--- config.mk ---
export PLATFORM = ihp-sg13g2
export DESIGN_NAME = qrisc32_if_prefetch_flat
export DESIGN_NICKNAME = d
export VERILOG_FILES = /design/src/rtl/qrisc32_if_prefetch_pkg.sv /design/src/rtl/qrisc32_if_prefetch_if.sv /design/src/rtl/qrisc32_if_fifo.sv /design/src/rtl/qrisc32_if_prefetch.sv /design/src/flat_wrapper.sv
export SDC_FILE = /design/constraint.sdc
export NUM_CORES = 1
export LEC_CHECK = 0
export ABC_AREA = 1
export BUFFER_PORTS_ARGS = -buffer_cell sg13g2_buf_2
export CAP_MARGIN = 20
export CORE_ASPECT_RATIO = 1.5
export CORE_MARGIN = 20
export CORE_UTILIZATION = 45
export DETAILED_ROUTE_END_ITERATION = 6
export PLACE_DENSITY = 0.71
export SLEW_MARGIN = 20
export SYNTH_ARGS = -nofsm -noshare
export SYNTH_HDL_FRONTEND = slang
export SYNTH_SLANG_ARGS = --single-unit
--- constraint.sdc ---
create_clock -name clk -period 3.2 [get_ports clk]
set_input_delay 0 -clock clk [delete_from_list [all_inputs] [get_ports clk]]
set_output_delay 0 -clock clk [all_outputs]
set_load 0.005 [all_outputs]
--- src/rtl/qrisc32_if_prefetch_pkg.sv ---
`default_nettype none
// ============================================================================
// Module : qrisc32_pkg
// Types and constants shared by the qrisc32 instruction-fetch stage.
// Rev    : 1.0  initial release
// ============================================================================
package qrisc32_pkg;

    typedef enum logic [1:0] {
        S_RESET = 2'd0,
        S_FETCH = 2'd1,
        S_HOLD  = 2'd2,
        S_FLUSH = 2'd3
    } fetch_state_e;

    typedef struct packed {
        logic [31:0] pc;
        logic [31:0] instr;
    } if_entry_t;

    localparam logic [31:0] NOP_INSTR = 32'h0;

endpackage
`default_nettype wire

--- src/rtl/qrisc32_if_prefetch_if.sv ---
`default_nettype none
// ============================================================================
// Module : qrisc32_if_prefetch_if
// Avalon-MM read-only instruction bus between the fetch stage and memory.
// Rev    : 1.0  initial release
// ============================================================================
interface qrisc32_if_prefetch_if;

    logic [31:0] avm_address;
    logic        avm_rd;
    logic        avm_wait_req;
    logic [31:0] avm_data_r;

    modport master (
        output avm_address,
        output avm_rd,
        input  avm_wait_req,
        input  avm_data_r
    );

    modport slave (
        input  avm_address,
        input  avm_rd,
        output avm_wait_req,
        output avm_data_r
    );

endinterface
`default_nettype wire

--- src/rtl/qrisc32_if_fifo.sv ---
`default_nettype none
// ============================================================================
// Module : qrisc32_if_fifo
// Synchronous FIFO of {pc, instr} entries with single-cycle flush.
// Rev    : 1.0  initial release
// ============================================================================
module qrisc32_if_fifo
    import qrisc32_pkg::*;
#(
    parameter  int DEPTH = 4,
    localparam int AW    = $clog2(DEPTH),
    localparam int CW    = AW + 1
) (
    input  wire logic      clk,
    input  wire logic      rst,
    input  wire logic      i_push,
    input  wire if_entry_t i_data,
    input  wire logic      i_pop,
    input  wire logic      i_flush,
    output if_entry_t      o_head,
    output logic [CW-1:0]  o_count,
    output logic           o_empty
);

    if_entry_t     r_mem [DEPTH];
    logic [AW-1:0] r_wr_ptr;
    logic [AW-1:0] r_rd_ptr;
    logic [CW-1:0] r_count;
    logic          w_do_push;
    logic          w_do_pop;

    // Flush wins over a same-cycle push so a discarded word never lands.
    assign w_do_push = i_push & ~i_flush;
    assign w_do_pop  = i_pop & ~i_flush & (r_count != '0);

    always_ff @(posedge clk) begin
        if (rst || i_flush) begin
            r_wr_ptr <= '0;
            r_rd_ptr <= '0;
            r_count  <= '0;
        end else begin
            if (w_do_push) r_wr_ptr <= r_wr_ptr + 1'b1;
            if (w_do_pop)  r_rd_ptr <= r_rd_ptr + 1'b1;
            case ({w_do_push, w_do_pop})
                2'b10:   r_count <= r_count + 1'b1;
                2'b01:   r_count <= r_count - 1'b1;
                default: r_count <= r_count;
            endcase
        end
    end

    always_ff @(posedge clk) begin
        if (w_do_push) r_mem[r_wr_ptr] <= i_data;
    end

    assign o_head  = r_mem[r_rd_ptr];
    assign o_count = r_count;
    assign o_empty = (r_count == '0);

endmodule
`default_nettype wire

--- src/rtl/qrisc32_if_prefetch.sv ---
`default_nettype none
// ============================================================================
// Module : qrisc32_if_prefetch
// Instruction fetch with a DEPTH-entry prefetch queue; optional statistics
// counters are enabled with the QRISC32_IF_STATS_EN macro.
// Rev    : 1.0  initial release
// ============================================================================
module qrisc32_if_prefetch
    import qrisc32_pkg::*;
#(
    parameter int          DEPTH    = 4,
    parameter logic [31:0] RESET_PC = 32'h0
) (
    input  wire logic             clk,
    input  wire logic             reset,
    qrisc32_if_prefetch_if.master avm,
    input  wire logic             pipe_stall,
    input  wire logic             new_address_valid,
    input  wire logic [31:0]      new_address,
    output logic [31:0]           instruction,
    output logic [31:0]           pc,
    output logic                  instr_valid
`ifdef QRISC32_IF_STATS_EN
    ,
    output logic [31:0]           fetch_cnt,
    output logic [31:0]           flush_cnt,
    output logic [31:0]           stall_cnt
`endif
);

    localparam int CW = $clog2(DEPTH) + 1;

    fetch_state_e  r_state;
    fetch_state_e  w_state_cur;
    fetch_state_e  w_state_nxt;
    logic [31:0]   r_fetch_pc;
    logic [31:0]   r_issued_pc;
    logic          r_inflight;
    logic          r_drop;
    logic          w_rd;
    logic          w_accept;
    logic          w_credit;
    logic          w_resp;
    logic          w_push;
    logic          w_pop;
    logic          w_empty;
    logic [CW-1:0] w_count;
    logic [CW:0]   w_occupancy;
    if_entry_t     w_head;
    if_entry_t     w_resp_entry;

    assign w_occupancy = {1'b0, w_count} + {{CW{1'b0}}, r_inflight};
    assign w_credit    = (w_occupancy < (CW+1)'(DEPTH));

    // The redirect cycle itself is the flush cycle, so the target read
    // can issue on the very next cycle.
    always_comb begin
        w_state_cur = new_address_valid ? S_FLUSH : r_state;
        w_state_nxt = r_state;
        w_rd        = 1'b0;
        case (w_state_cur)
            S_RESET: w_state_nxt = S_FETCH;
            S_FETCH: begin
                w_rd = w_credit;
                if (w_credit && avm.avm_wait_req) w_state_nxt = S_HOLD;
            end
            S_HOLD: begin
                w_rd = 1'b1;
                if (!avm.avm_wait_req) w_state_nxt = S_FETCH;
            end
            S_FLUSH: w_state_nxt = S_FETCH;
            default: w_state_nxt = S_RESET;
        endcase
    end

    assign avm.avm_rd      = w_rd;
    assign avm.avm_address = r_fetch_pc;
    assign w_accept        = w_rd & ~avm.avm_wait_req;

    assign w_resp       = r_inflight & ~r_drop & ~new_address_valid;
    assign w_resp_entry = {r_issued_pc, avm.avm_data_r};
    assign w_pop        = ~new_address_valid & ~pipe_stall & ~w_empty;
    // An empty queue with a free output register lets the response bypass.
    assign w_push       = w_resp & (pipe_stall | ~w_empty);

    always_ff @(posedge clk) begin
        if (reset) begin
            r_state     <= S_RESET;
            r_fetch_pc  <= RESET_PC;
            r_issued_pc <= RESET_PC;
            r_inflight  <= 1'b0;
            r_drop      <= 1'b0;
        end else begin
            r_state    <= w_state_nxt;
            r_inflight <= w_accept;
            r_drop     <= new_address_valid;
            if (w_accept) r_issued_pc <= r_fetch_pc;
            if (new_address_valid)
                r_fetch_pc <= {new_address[31:2], 2'b00};
            else if (w_accept)
                r_fetch_pc <= r_fetch_pc + 32'd4;
        end
    end

    always_ff @(posedge clk) begin
        if (reset) begin
            instruction <= NOP_INSTR;
            pc          <= RESET_PC;
            instr_valid <= 1'b0;
        end else if (new_address_valid) begin
            instruction <= NOP_INSTR;
            instr_valid <= 1'b0;
        end else if (!pipe_stall) begin
            if (!w_empty) begin
                instruction <= w_head.instr;
                pc          <= w_head.pc;
                instr_valid <= 1'b1;
            end else if (w_resp) begin
                instruction <= w_resp_entry.instr;
                pc          <= w_resp_entry.pc;
                instr_valid <= 1'b1;
            end else begin
                instruction <= NOP_INSTR;
                instr_valid <= 1'b0;
            end
        end
    end

    qrisc32_if_fifo #(
        .DEPTH (DEPTH)
    ) u_fifo (
        .clk     (clk),
        .rst     (reset),
        .i_push  (w_push),
        .i_data  (w_resp_entry),
        .i_pop   (w_pop),
        .i_flush (new_address_valid),
        .o_head  (w_head),
        .o_count (w_count),
        .o_empty (w_empty)
    );

`ifdef QRISC32_IF_STATS_EN
    always_ff @(posedge clk) begin
        if (reset) begin
            fetch_cnt <= '0;
            flush_cnt <= '0;
            stall_cnt <= '0;
        end else begin
            if (w_accept)               fetch_cnt <= fetch_cnt + 32'd1;
            if (new_address_valid)      flush_cnt <= flush_cnt + 32'd1;
            if (w_state_cur == S_HOLD)  stall_cnt <= stall_cnt + 32'd1;
        end
    end
`endif

endmodule
`default_nettype wire

--- src/flat_wrapper.sv ---
// flat-port wrapper written by rule: the top's interface ports become plain ports
module qrisc32_if_prefetch_flat import qrisc32_pkg::*;
#(
    parameter int          DEPTH    = 4,
    parameter logic [31:0] RESET_PC = 32'h0
)
  (clk, reset, pipe_stall, new_address_valid, new_address, instruction, pc, instr_valid, avm_avm_address, avm_avm_rd, avm_avm_wait_req, avm_avm_data_r);
  qrisc32_if_prefetch_if avm_i ();
  input  wire logic clk;
  input  wire logic reset;
  input  wire logic pipe_stall;
  input  wire logic new_address_valid;
  input  wire logic [31:0] new_address;
  output logic [31:0] instruction;
  output logic [31:0] pc;
  output logic instr_valid;
  output wire logic [$bits(avm_i.avm_address)-1:0] avm_avm_address;
  output wire logic [$bits(avm_i.avm_rd)-1:0] avm_avm_rd;
  input wire logic [$bits(avm_i.avm_wait_req)-1:0] avm_avm_wait_req;
  input wire logic [$bits(avm_i.avm_data_r)-1:0] avm_avm_data_r;
  assign avm_avm_address = avm_i.avm_address;
  assign avm_avm_rd = avm_i.avm_rd;
  assign avm_i.avm_wait_req = avm_avm_wait_req;
  assign avm_i.avm_data_r = avm_avm_data_r;
  qrisc32_if_prefetch #(.DEPTH(DEPTH), .RESET_PC(RESET_PC)) u_core (.clk(clk), .reset(reset), .avm(avm_i), .pipe_stall(pipe_stall), .new_address_valid(new_address_valid), .new_address(new_address), .instruction(instruction), .pc(pc), .instr_valid(instr_valid));
endmodule
# Word level (Yosys, flattened, before mapping)
# Memories as Yosys holds them, arrays and structs flattened. A register that Yosys moved wholly into a read port is not among the register bits.
# Index checks and enable logic that the tools add are counted.
# Widths: inputs -> output; s select.
# word_totals
regBits,140
output_inout_bits,98
memories,1
mem_bits_rw,256
# mem_list
name,words,width,read_ports,rd_clocked_by_memory_dff,write_ports,line_no,text
u_core.u_fifo.r_mem,4,64,1,1,1,qrisc32_if_fifo.sv:25,if_entry_t r_mem [DEPTH];
# op_classes
mux,18
n_lt_le_gt_ge,1
n_eq_ne,8
reduce_logical,11
n_bitwise,15
add_sub_neg,6
# ops
operator,count
$mux 32,6
$add 32x3->32 const B,1
$mux 2,5
$and 1x1->1,9
$eq 2x2->1 const B,3
$pmux 2 s3,1
$pmux 3 s2,1
$not 1->1,5
$add 2x1->2 const B,2
$add 3x1->4,1
$eq 2x1->1 const B,2
$lt 4x3->1 const B,1
$mux 1,4
$ne 2x1->1 const B,2
$reduce_bool 2->1,2
$reduce_or 2->1,2
$add 3x1->3 const B,1
$logic_not 3->1,1
$reduce_and 3->1,1
$reduce_bool 3->1,1
$sub 3x1->3 const B,1
$logic_not 2->1,1
$ne 2x2->1 const B,1
$pmux 1 s2,1
4 further kinds,4

# Logic depth before layout (Yosys ltp)
# Gate-level depths: netlist (run 1).
# depth
ltp_word,7
depth_mapped,15

# By module
# A second synthesis (run 1) with hierarchy kept.
# unflattened
hier_cells,2089
hier_area_um2,34316.1
# by_module_without_submodules
module,area_per_inst_um2,cells_each,n_inst,seq_area_each_um2
qrisc32_if_fifo,22635.8,1317,1,12982.0
qrisc32_if_prefetch,11680.2,772,1,6319.6

# Worst setup path after synthesis (run 1)
# OpenSTA, ideal clock, no wires.
# synth_path
kind,register to register
startpoint,"register u_core.r_fetch_pc[4], in the netlist u_core.avm.avm_address[4]"
endpoint,"register u_core.r_fetch_pc[31], in the netlist u_core.avm.avm_address[31]"
path_buffers,1
slack_ns,0.820
arrival_ns,2.256
setup_ns,0.124
required_time_ns,3.076
synth_period_minus_slack_ns,2.380
stages_incl_launch_ff,16
path_cell_list,dfrbpq_1 > nand3_1 > nor3_2 > nand4_1 > nor3_2 > nand4_1 > nor3_2 > nand4_1 > nor3_2 > nand4_1 > buf_4 > nor3_2 > nand3_1 > nand2b_2 > nand3_1 > a21oi_2
# synth_between
elab_chain_cells,3
# synth_rtl
element,line_no,text
start: declaration,qrisc32_if_prefetch.sv:36,logic [31:0] r_fetch_pc;
start signal: assignment,qrisc32_if_prefetch.sv:99,"r_fetch_pc <= {new_address[31:2], 2'b00};"
start signal: assignment,qrisc32_if_prefetch.sv:101,r_fetch_pc <= r_fetch_pc + 32'd4;
$add 32x3->32,qrisc32_if_prefetch.sv:101,
$mux 32,qrisc32_if_prefetch.sv:100,else if (w_accept)
$mux 32,qrisc32_if_prefetch.sv:98,if (new_address_valid)
# No other way between the ends. The select of a mux whose other input is x is not followed.
# A chain may end at the register's enable or synchronous reset.

# Final worst setup path (run 1)
# layout_path
startpoint,"register u_core.r_fetch_pc[2], in the netlist u_core.avm.avm_address[2]"
endpoint,"register u_core.r_fetch_pc[25], in the netlist u_core.avm.avm_address[25]"
# Same word-level chain as after synthesis.

==> metrics.md, run 1 <==
| Metric | Value |
|---|---|
| Via count | 15.4k |
| Remaining antenna violation count | 0 |
| Max-fanout violation count | 0 |
| Mapped Cells | 2,032 |
| Critical-path cell list | nand3_1 > nor3_2 > nand4_1 > nor3_2 > nand4_1 > nor3_2 > nand4_1 > nor3_2 > nand4_1 > buf_4 > nand2b_1 > nand3_1 > a21oi_1 > dlygate4sd3_1 |
| Worst Skew | 0.00675 ns |
| Initial Utilization | 0.456 |
| Leakage power | 2.12 uW |
| Final net count | 2,832 |
| Final Max Tran Viols | 0 |
| First-pass GRT wire length | 99.5 mm |
| Clock transition at path regs | 0.03 ns |
| IO Pins | 167 |
| Seq/Total Area, Yosys | 0.581 |
| Height of the chip | 369 um |
| Worst Hold Path Cells | 3 |
| CTS tree | built |
| Die area | 0.0954 mm2 |
| Slew @ Worst Pin | 0.856 ns |
| CTS Buf Count | 57 |
| CTS HTree Levels | 3 |
| Max Cap Violations | 0 |
| Top post-synthesis cells by area | dfrbpq_1, o21ai_1, a21oi_1, nand2_1, buf_1 |
| Clock Path Buffers | 3 |
| Die W | 259 um |
| # Taps | 0 |
| P per Cell Area | 271 mW/mm2 |
| Iteration-0 DRC Markers | 701 |
| Synthesized cell area | 0.0324 mm2 |
| Core area | 0.0710 mm2 |
| Post-cts sizing count | 0 |
| Post-route DRC violation count | 0 |
| Max IR drop VDD | 4.53 mV |
| Setup crit end kind | flip-flop |
| Fmax | 341 MHz |
| Clock sinks | 384 |
| Root Buffer | buf_16 |
| Largest net degree at the start of global routing | 9 |
| Post-Route WL | 62.9 mm |
| Worst setup SP type | flip-flop |
| Flops & latches, synth | 384 |
| Worst EP arrival | 3.09 ns |
| Initial antenna violation count | 0 |
| IO Port Bufs | 160 |
| Final number of setup-violating endpoints | 0 |
| Max_slew headroom | 0.659 |
| Crit path max fanout | 5 |
| Routed vias/inst | 5.59 |
| Hold Path Class | input pin to flip-flop |
| Site Rows | 86 |
| Min Clock Period, post-route | 2.94 ns |
| Total grt overflow | 0 |
| Crit Path Category | flip-flop to flip-flop |
| Share of cells above drive strength 1 | 0.0829 |
| Hpwl dp | 48.4 mm |
| Slowest-stage cell, CP | dlygate4sd3_1 |
| Yosys cell types | 27 |
| TritonRoute pass-1 iters | 5 |
| Avg Cell Area, Syn | 15.9 um2 |
| DR WL/cell | 22.8 um |
| Setup WS pre-CTS | 0.319 ns |
| Area Overhead vs Synth | 25.8% |
| RD Place Congestion | 0.541 |
| GRT Overall Usage | 0.0858 |
| Status | finished, final reports clean |
| Worst setup margin | 0.264 ns |
| R2r worst-path depth | 14 |
| Post-synth top area cell | dfrbpq_1 |
| Post-route clock period utilization | 0.917 |
| Final Hold Viols | 0 |
| Critical path required time | 3.36 ns |
| Share of the synthesized area in the top cell type | 0.581 |
| Ant diodes | 0 |
| Skew-Pair Late Insertion Delay | 0.28 ns |
| Max stage delay on crit path | 0.39 ns |
| Main flop type after synthesis | dfrbpq_1 |
| Syn. warnings | 1 |
| Post-Route Setup TNS | 0 ns |
| Vias in the first global route | 15.3k |
logic make-up after synthesis:
group	Yosys count	synth area share
buffers and inverters	356	0.0696
and+or+nand+nor	532	0.132
muxes	1	0.000560
xor gates and xnor gates	5	0.00224
other	2	0.000448
AOI/OAI and AO/OA	752	0.215
DFF	384	0.581
power by group:
group	switching (uW)	internal (uW)
Sequential	59.7	6570
Combinational	259	174
Clock	1360	2590
Total	1680	9330
cells in the mapped netlist, drive strengths merged (3+ instances only):
cell / instances
xnor2: 3
nand3b: 8
a21oi: 290
a22oi: 58
o21ai: 401
nand2b: 61
dfrbpq: 384
nand2: 240
nand4: 5
nand3: 79
nor3: 12
inv: 191
nor2: 121
buf: 165
path summary, 6_finish.rpt:
kind	from	endpoint	slack (ns)
setup / recovery	u_core.avm.avm_address[2]	u_core.avm.avm_address[25]	0.26
hold / removal	new_address_valid	u_core.r_drop	0.07
setup reg to reg	u_core.avm.avm_address[2]	u_core.avm.avm_address[25]	0.26
hold reg to reg	u_core.u_fifo.r_mem[0][43]	u_core.u_fifo.r_mem[0][43]	0.29
registers in the layout, indices dropped and copies added, names as in the netlist, named ones only:
name and flops:
u_core.avm.avm_address 30, u_core.instruction 32, u_core.r_inflight 1, u_core.u_fifo.r_rd_ptr 2, u_core.r_issued_pc 30, u_core.pc 30
u_core.r_state 2, u_core.u_fifo.r_wr_ptr 2, u_core.u_fifo.r_mem 248, u_core.r_drop 1, u_core.instr_valid 1, u_core.u_fifo.o_count 3
metrics by stage:
stage          power, uW  std cells  instance area, um2  utilization  hold slack, ns
3_5_place_dp        7050       2636               37000        0.522           0.167
4_1_cts            11100       2759               40700        0.573          0.0491
5_1_grt            11300       2761               40700        0.574          0.0847
6_report           11000       2761               40700        0.574          0.0719
3_3_place_gp        7040       2636               37000        0.522           0.165
2_1_floorplan       6910       2418               35200            -          0.0796
cells in the final DEF (no fill, tap or decap), drive strengths merged, types with 58 or more instances in the layout:
cell and n:
buf 442, o21ai 401, dfrbpq 384, tiehi 384, a21oi 290, nand2 240
inv 191, nor2 121, nand3 79, dlygate4sd3 66, nand2b 61, a22oi 58
metal layers:
metal	global-route usage	up-vias	wire length (um)
Metal2	0.224	6914	35200
Metal1	-	8196	-
Metal4	0.000444	0	1780
Metal3	0.127	321	25900
Metal5	0	-	0
critical path: cells and delay by family, from the launching register on:
family                 cells  cell delay, ns
and+or+nand+nor           11            2.02
buffers and inverters      2            0.51
DFF                        1            0.23
AOI/OAI and AO/OA          1            0.06
final cells by class:
type / count / area (um2)
clock buffers: 57 / 2590
tie cells: 388 / 2820
repair buffers: 451 / 4180
flip-flops and latches: 384 / 18800
inverters: 191 / 1040
multi-input cells: 1290 / 11300
fillers: 3803 / 30300
repair_timing:
action	in CTS	in global routing
hold buffers	66	0
setup endpoints to repair	0	2
setup buffers	0	2
endpoints found under the hold margin	163	0
(Power assumes the default switching activity.)
==> inputs of run 2 (changes only) <==
--- a/config.mk
+++ b/config.mk
@@ -10,9 +10,9 @@
 export CAP_MARGIN = 20
 export CORE_ASPECT_RATIO = 1.5
 export CORE_MARGIN = 20
-export CORE_UTILIZATION = 45
+export CORE_UTILIZATION = 59
 export DETAILED_ROUTE_END_ITERATION = 6
-export PLACE_DENSITY = 0.71
+export PLACE_DENSITY = 0.88
 export SLEW_MARGIN = 20
 export SYNTH_ARGS = -nofsm -noshare
 export SYNTH_HDL_FRONTEND = slang
==> metrics.md, run 2 (synthesis gave the netlist of run 1 again) <==
| Metric | Value |
|---|---|
| Via count | 16.4k (+6.3%) |
| Post-route DRC violation count | 0 (unchanged) |
| IO Port Bufs | 160 (unchanged) |
| Status | finished, final reports clean |
| Crit path max fanout | 6 (+1) |
| TritonRoute pass-1 iters | 5 (unchanged) |
| Critical path required time | 3.34 ns (-0.02 ns) |
| CTS tree | built |
| Post-Route Setup TNS | 0 ns (unchanged) |
| Final Max Tran Viols | 0 (unchanged) |
| Most frequent cells in the layout | o21ai_1, dfrbpq_1, tiehi |
| GRT Overall Usage | 0.115 (+0.0289) |
| Max reg flops | 248 (unchanged) |
| Final net count | 2,840 (+0.28%) |
| Clock sinks | 384 (unchanged) |
| Die area | 0.0756 mm2 (-21%) |
| Commonest non-fill, non-tap cell in the layout | o21ai_1 |
| Worst EP arrival | 3.18 ns (+0.09 ns) |
| Remaining antenna violation count | 0 (unchanged) |
| Post-cts sizing count | 0 (unchanged) |
| Clock transition at path regs | 0.02 ns (about the same) |
| Power Total | 11,000 uW (about the same) |
| Hold Path Class | input pin to flip-flop |
| Fmax | 328 MHz (-3.6%) |
| Post-Route WL | 66.8 mm (+6.2%) |
| Slew @ Worst Pin | 0.818 ns (-0.0374 ns) |
| Hpwl dp | 47.5 mm (-1.8%) |
| Final Hold Viols | 0 (unchanged) |
| CTS Buf Count | 57 (unchanged) |
| Worst setup SP type | flip-flop |
| Site Rows | 75 (-13%) |
| RD Place Congestion | 0.550 (+1.7%) |
| Initial Utilization | 0.598 (+0.142) |
| Final number of setup-violating endpoints | 0 (unchanged) |
| Setup crit end kind | flip-flop |
| Crit Path Category | flip-flop to flip-flop |
| Leakage power | 1.12 uW (-47%) |
| # Taps | 0 (unchanged) |
| Share of cells above drive strength 1 | 0.0852 (+0.00229) |
| Skew-Pair Late Insertion Delay | 0.27 ns (about the same) |
| # fillers | 2,203 (-42%) |
| Max-fanout violation count | 0 (unchanged) |
| Clock Path Buffers | 3 (unchanged) |
| Routed vias/inst | 5.92 (+6.0%) |
| Iteration-0 DRC Markers | 1,022 (+46%) |
| Total grt overflow | 0 (unchanged) |
| Vias in the first global route | 15.7k (+2.8%) |
| Biggest regs | u_core.u_fifo.r_mem x248, u_core.instruction x32 |
| CTS HTree Levels | 3 (unchanged) |
| Height of the chip | 327 um (-11%) |
| Max IR drop VDD | 5.59 mV (+23%) |
| First-pass GRT wire length | 105 mm (+5.8%) |
| Die W | 231 um (-11%) |
| Max_slew headroom | 0.674 (+0.0149) |
| Largest Register | u_core.u_fifo.r_mem |
| Initial antenna violation count | 0 (unchanged) |
| Worst Skew | 0.00511 ns (-0.00164 ns) |
| P per Cell Area | 270 mW/mm2 (-0.29%) |
| Min Clock Period, post-route | 3.04 ns (+0.109 ns) |
| Area Overhead vs Synth | 26.1% |
| DR WL/cell | 24.1 um (+5.9%) |
| Root Buffer | buf_16 |
| RSZ-0062 raised after global routing | no |
| Core area | 0.0542 mm2 (-24%) |
| Post-route clock period utilization | 0.951 (+0.0340) |
| Largest net degree at the start of global routing | 9 (unchanged) |
| IO Pins | 167 (unchanged) |
| Ant diodes | 0 (unchanged) |
| Max Cap Violations | 0 (unchanged) |
run 2: changes by cell type in the layout (fill, tap and decap cells not counted), sizes merged:
| cell | before | now |
|---|---|---|
| buf | 442 | 450 |
run 2: final timing paths:
check / start / endpoint / slack, ns / cells after the start
max reg2reg: u_core.avm.avm_address[3] / u_core.avm.avm_address[31] / 0.16 / 16
min reg2reg: u_core.r_issued_pc[24] / u_core.u_fifo.r_mem[2][56] / 0.28 / 2
min: avm_avm_wait_req / u_core.r_state[0] / 0.25 / 3
max: u_core.avm.avm_address[3] / u_core.avm.avm_address[31] / 0.16 / 16
run 2: metal layers:
layer,wire length [um],GRT usage,vias up
Metal3,25900,0.155,734
Metal4,4320,0.00831,8
Metal1,-,-,8219
Metal2,36600,0.315,7441
Metal5,10,0,-
run 2: repair_timing:
action	CTS	global route
endpoints found under the hold margin	158	0
hold buffers	66	0
endpoints found under the setup margin	0	6
setup buffers	0	4
run 2: per-stage QoR:
stage / worst slack (ns) / hold WS [ns] / util / area, um2 / std cells
after global routing: 0.0392 / 0.237 / 0.754 / 40800 / 2769
after global placement: 0.422 / 0.156 / 0.685 / 37100 / 2642
final: 0.156 / 0.255 / 0.754 / 40800 / 2769
after CTS: 0.180 / 0.225 / 0.753 / 40800 / 2765
after floorplan: 0.820 / 0.0796 / - / 35200 / 2418
after detailed placement: 0.208 / 0.163 / 0.685 / 37100 / 2642
run 2: cell type report:
type | instances | area [um2] | area share
tie | 388 | 2820 | 0.0690
sequential | 384 | 18800 | 0.461
inverter | 191 | 1040 | 0.0255
multi-input combinational | 1290 | 11300 | 0.277
clock buffer | 57 | 2590 | 0.0633
timing repair buffer | 459 | 4280 | 0.105
run 2: power by group:
group	internal [uW]	switching (uW)
Combinational	174	274
Sequential	6570	63.9
Clock	2590	1340
run 2: worst max-delay path: stages (launching register included):
cell and delay [ns]:
dfrbpq_1 0.23, nand3_1 0.23, nor3_2 0.18, nand4_1 0.28, nor3_2 0.20, nand4_1 0.15
buf_2 0.12, nor3_2 0.18, nand4_1 0.28, nor3_2 0.23, nand4_1 0.18, buf_4 0.12
nor3_2 0.12, nand3_1 0.16, nand2b_2 0.05, nand3_1 0.10, a21oi_2 0.08
==> inputs of run 3 (changes only) <==
--- a/config.mk
+++ b/config.mk
@@ -10,9 +10,9 @@
 export CAP_MARGIN = 20
 export CORE_ASPECT_RATIO = 1.5
 export CORE_MARGIN = 20
-export CORE_UTILIZATION = 59
+export CORE_UTILIZATION = 35
 export DETAILED_ROUTE_END_ITERATION = 6
-export PLACE_DENSITY = 0.88
+export PLACE_DENSITY = 0.61
 export SLEW_MARGIN = 20
 export SYNTH_ARGS = -nofsm -noshare
 export SYNTH_HDL_FRONTEND = slang
==> constraint.sdc (replaced) <==
create_clock -name clk -period 2.7 [get_ports clk]
set_input_delay 0 -clock clk [delete_from_list [all_inputs] [get_ports clk]]
set_output_delay 0 -clock clk [all_outputs]
set_load 0.005 [all_outputs]
==> metrics.md, run 3 (synthesis gave the netlist of run 1 again) <==
| Metric | Value |
|---|---|
| Status | finished, final reports clean |
| Logic pwr share | 0.039 (-0.002) |
| Metal4 WL post-DR | 934 um (-78%) |
| Post-Route WL | 65.6 mm (-1.8%) |
| Height of the chip | 412 um (+26%) |
| CTS Buf Count | 57 (unchanged) |
| Hold Path Class | input pin to flip-flop |
| RSZ-0062 raised after global routing | no |
| Post-Route Setup TNS | 0 ns (unchanged) |
| Worst Hold Path Cells | 4 (+1) |
| Placed Instances | 2,652 (+0.38%) |
| Core area | 0.0910 mm2 (+68%) |
| Die W | 288 um (+25%) |
| Remaining antenna violation count | 0 (unchanged) |
| Hold endpoint | u_core.instr_valid |
| Sequential power share | 0.600 (-0.002) |
| Vias in the first global route | 15.4k (-1.8%) |
| Worst Skew | 0.00831 ns (+0.00320 ns) |
| Clock network power share | 0.361 (+0.004) |
| Initial antenna violation count | 0 (unchanged) |
| Site Rows | 97 (+29%) |
| Fin Hold WS | 0.0264 ns (-0.229 ns) |
| Clock sinks | 384 (unchanged) |
| R2r worst-path depth | 16 (unchanged) |
| Wl on Metal2 | 37.0 mm (+1.3%) |
| Max_slew headroom | 0.697 (+0.0234) |
| Crit Path Category | flip-flop to flip-flop |
| Slew @ Worst Pin | 0.760 ns (-0.0587 ns) |
| Crit path max fanout | 5 (-1) |
| TritonRoute pass-1 iters | 4 (-1) |
| Commonest non-fill, non-tap cell in the layout | o21ai_1 |
| Leakage power | 3.32 uW (+200%) |
| Metal3 wire length | 27.6 mm (+6.6%) |
| Initial Utilization | 0.356 (-0.242) |
| Crit Reg-Reg Startpoint | u_core.avm.avm_address[3] |
| Area Overhead vs Synth | 26.3% |
| Hold_sp | pipe_stall |
| Final Hold Viols | 0 (unchanged) |
| Ant diodes | 0 (unchanged) |
| Skew-Pair Late Insertion Delay | 0.28 ns (about the same) |
| RD Place Congestion | 0.543 (-1.4%) |
| Core Util, Final | 0.450 (-0.304) |
| Biggest regs | u_core.u_fifo.r_mem x248, u_core.instruction x32 |
| Final Max Tran Viols | 0 (unchanged) |
| Via count | 15.1k (-7.7%) |
| Largest net degree at the start of global routing | 9 (unchanged) |
| IO Port Bufs | 160 (unchanged) |
| # fillers | 5,554 (+150%) |
| Most frequent cells in the layout | o21ai_1, dfrbpq_1, tiehi |
| Post-route clock period utilization | 0.885 (-0.0661) |
| Setup slack, reg-to-reg | 0.31 ns (+0.15 ns) |
| Die area | 0.119 mm2 (+57%) |
| CTS HTree Levels | 3 (unchanged) |
| Total grt overflow | 0 (unchanged) |
| Iteration-0 DRC Markers | 602 (-41%) |
| Max-fanout violation count | 0 (unchanged) |
| Setup crit end kind | flip-flop |
| GRT Overall Usage | 0.0718 (-0.0428) |
| DR WL/cell | 23.6 um (-2.1%) |
| Post-route DRC violation count | 0 (unchanged) |
| Largest Register | u_core.u_fifo.r_mem |
| First-pass GRT wire length | 103 mm (-2.4%) |
| Max IR drop VDD | 4.62 mV (-17%) |
| Final number of setup-violating endpoints | 0 (unchanged) |
| Root Buffer | buf_16 |
| Sw Share | 0.156 (+0.00326) |
| Power Total | 13,100 uW (+19%) |
| Worst R2R End | u_core.avm.avm_address[31] |
| Max reg flops | 248 (unchanged) |
| Max Cap Violations | 0 (unchanged) |
| Fmax | 418 MHz (+27%) |
| Hpwl dp | 51.1 mm (+7.6%) |
| Pint | 11,100 uW (+19%) |
| Clock Path Buffers | 3 (unchanged) |
| P per Cell Area | 320 mW/mm2 (+19%) |
| Min Clock Period, post-route | 2.39 ns (-0.654 ns) |
| Share of cells above drive strength 1 | 0.0868 (+0.00155) |
| Routed vias/inst | 5.45 (-8.0%) |
| Worst setup SP type | flip-flop |
| IO Pins | 167 (unchanged) |
| Layout Cells excl Fill | 2,777 (+0.29%) |
| # Taps | 0 (unchanged) |
| Worst EP arrival | 2.55 ns (-0.63 ns) |
| Final net count | 2,848 (+0.28%) |
| Clock transition at path regs | 0.02 ns (about the same) |
| CTS tree | built |
| Switching power | 2040 uW (+22%) |
| Critical path required time | 2.86 ns (-0.48 ns) |
==> run 3: cell count changes in the layout (fill, tap and decap cells not counted) <==
cell	change
buf_4	-2
buf_1	+4
buf_2	+5
dlygate4sd3_1	-1
buf_8	+2
==> run 3: final cells by class <==
type	instances	area (um2)	share of cell area
inverter	191	1040	0.0254
clock buffer	57	2590	0.0632
tie	388	2820	0.0688
multi-input combinational	1290	11300	0.276
sequential	384	18800	0.460
timing repair buffer	467	4350	0.106
==> run 3: per-layer routing <==
layer,vias up,track usage,part of all wire
Metal4,2,0.000467,0.014
Metal3,170,0.109,0.42
Metal2,6729,0.186,0.56
Metal5,-,0,0.00017
Metal1,8234,-,-
==> run 3: power by group through the flow <==
stage / sequential [uW] / clock (uW) / combinational (uW)
detailed placement: 7920 / 0 / 446
global placement: 7910 / 0 / 440
CTS: 7860 / 4790 / 507
global route: 7870 / 4990 / 584
floorplan: 7890 / 0 / 299
finish: 7860 / 4730 / 512
==> run 3: what timing repair did <==
action	4_1_cts	5_1_grt
resized for setup	0	0
endpoints found under the setup margin	0	6
hold buffers	65	0
endpoints found under the hold margin	162	0
setup buffers	0	3
==> run 3: how the worst max path moves through the flow <==
| stage | startpoint | to | slack (ns) | cells past startpoint |
|---|---|---|---|---|
| 2_1_floorplan | u_core.avm.avm_address[4] | u_core.avm.avm_address[31] | 0.32 | 15 |
| 3_3_place_gp | u_core.avm.avm_address[4] | u_core.avm.avm_address[31] | 0.22 | 14 |
| 3_5_place_dp | u_core.avm.avm_address[3] | u_core.avm.avm_address[31] | 0.17 | 14 |
| 4_1_cts | u_core.avm.avm_address[3] | u_core.avm.avm_address[31] | 0.16 | 14 |
| 5_1_grt | u_core.avm.avm_address[3] | u_core.avm.avm_address[31] | 0.05 | 16 |
| 6_report | u_core.avm.avm_address[3] | u_core.avm.avm_address[31] | 0.31 | 16 |
==> run 3: worst max-delay path: stages, from the launching register on <==
cell,delay [ns]
dfrbpq_1,0.22
nand3_1,0.14
nor3_2,0.13
nand4_1,0.11
buf_2,0.11
nor3_2,0.08
nand4_1,0.19
nor3_2,0.14
nand4_1,0.19
nor3_2,0.19
nand4_1,0.16
buf_4,0.11
nor3_2,0.12
nand3_1,0.15
nand2b_2,0.05
nand3_1,0.10
a21oi_2,0.07
==> run 3: per-stage QoR <==
stage	setup slack, ns	cell area, um2
2_1_floorplan	0.320	35200
3_3_place_gp	0.218	37200
3_5_place_dp	0.166	37200
4_1_cts	0.155	40900
5_1_grt	0.0502	40900
6_report	0.310	40900
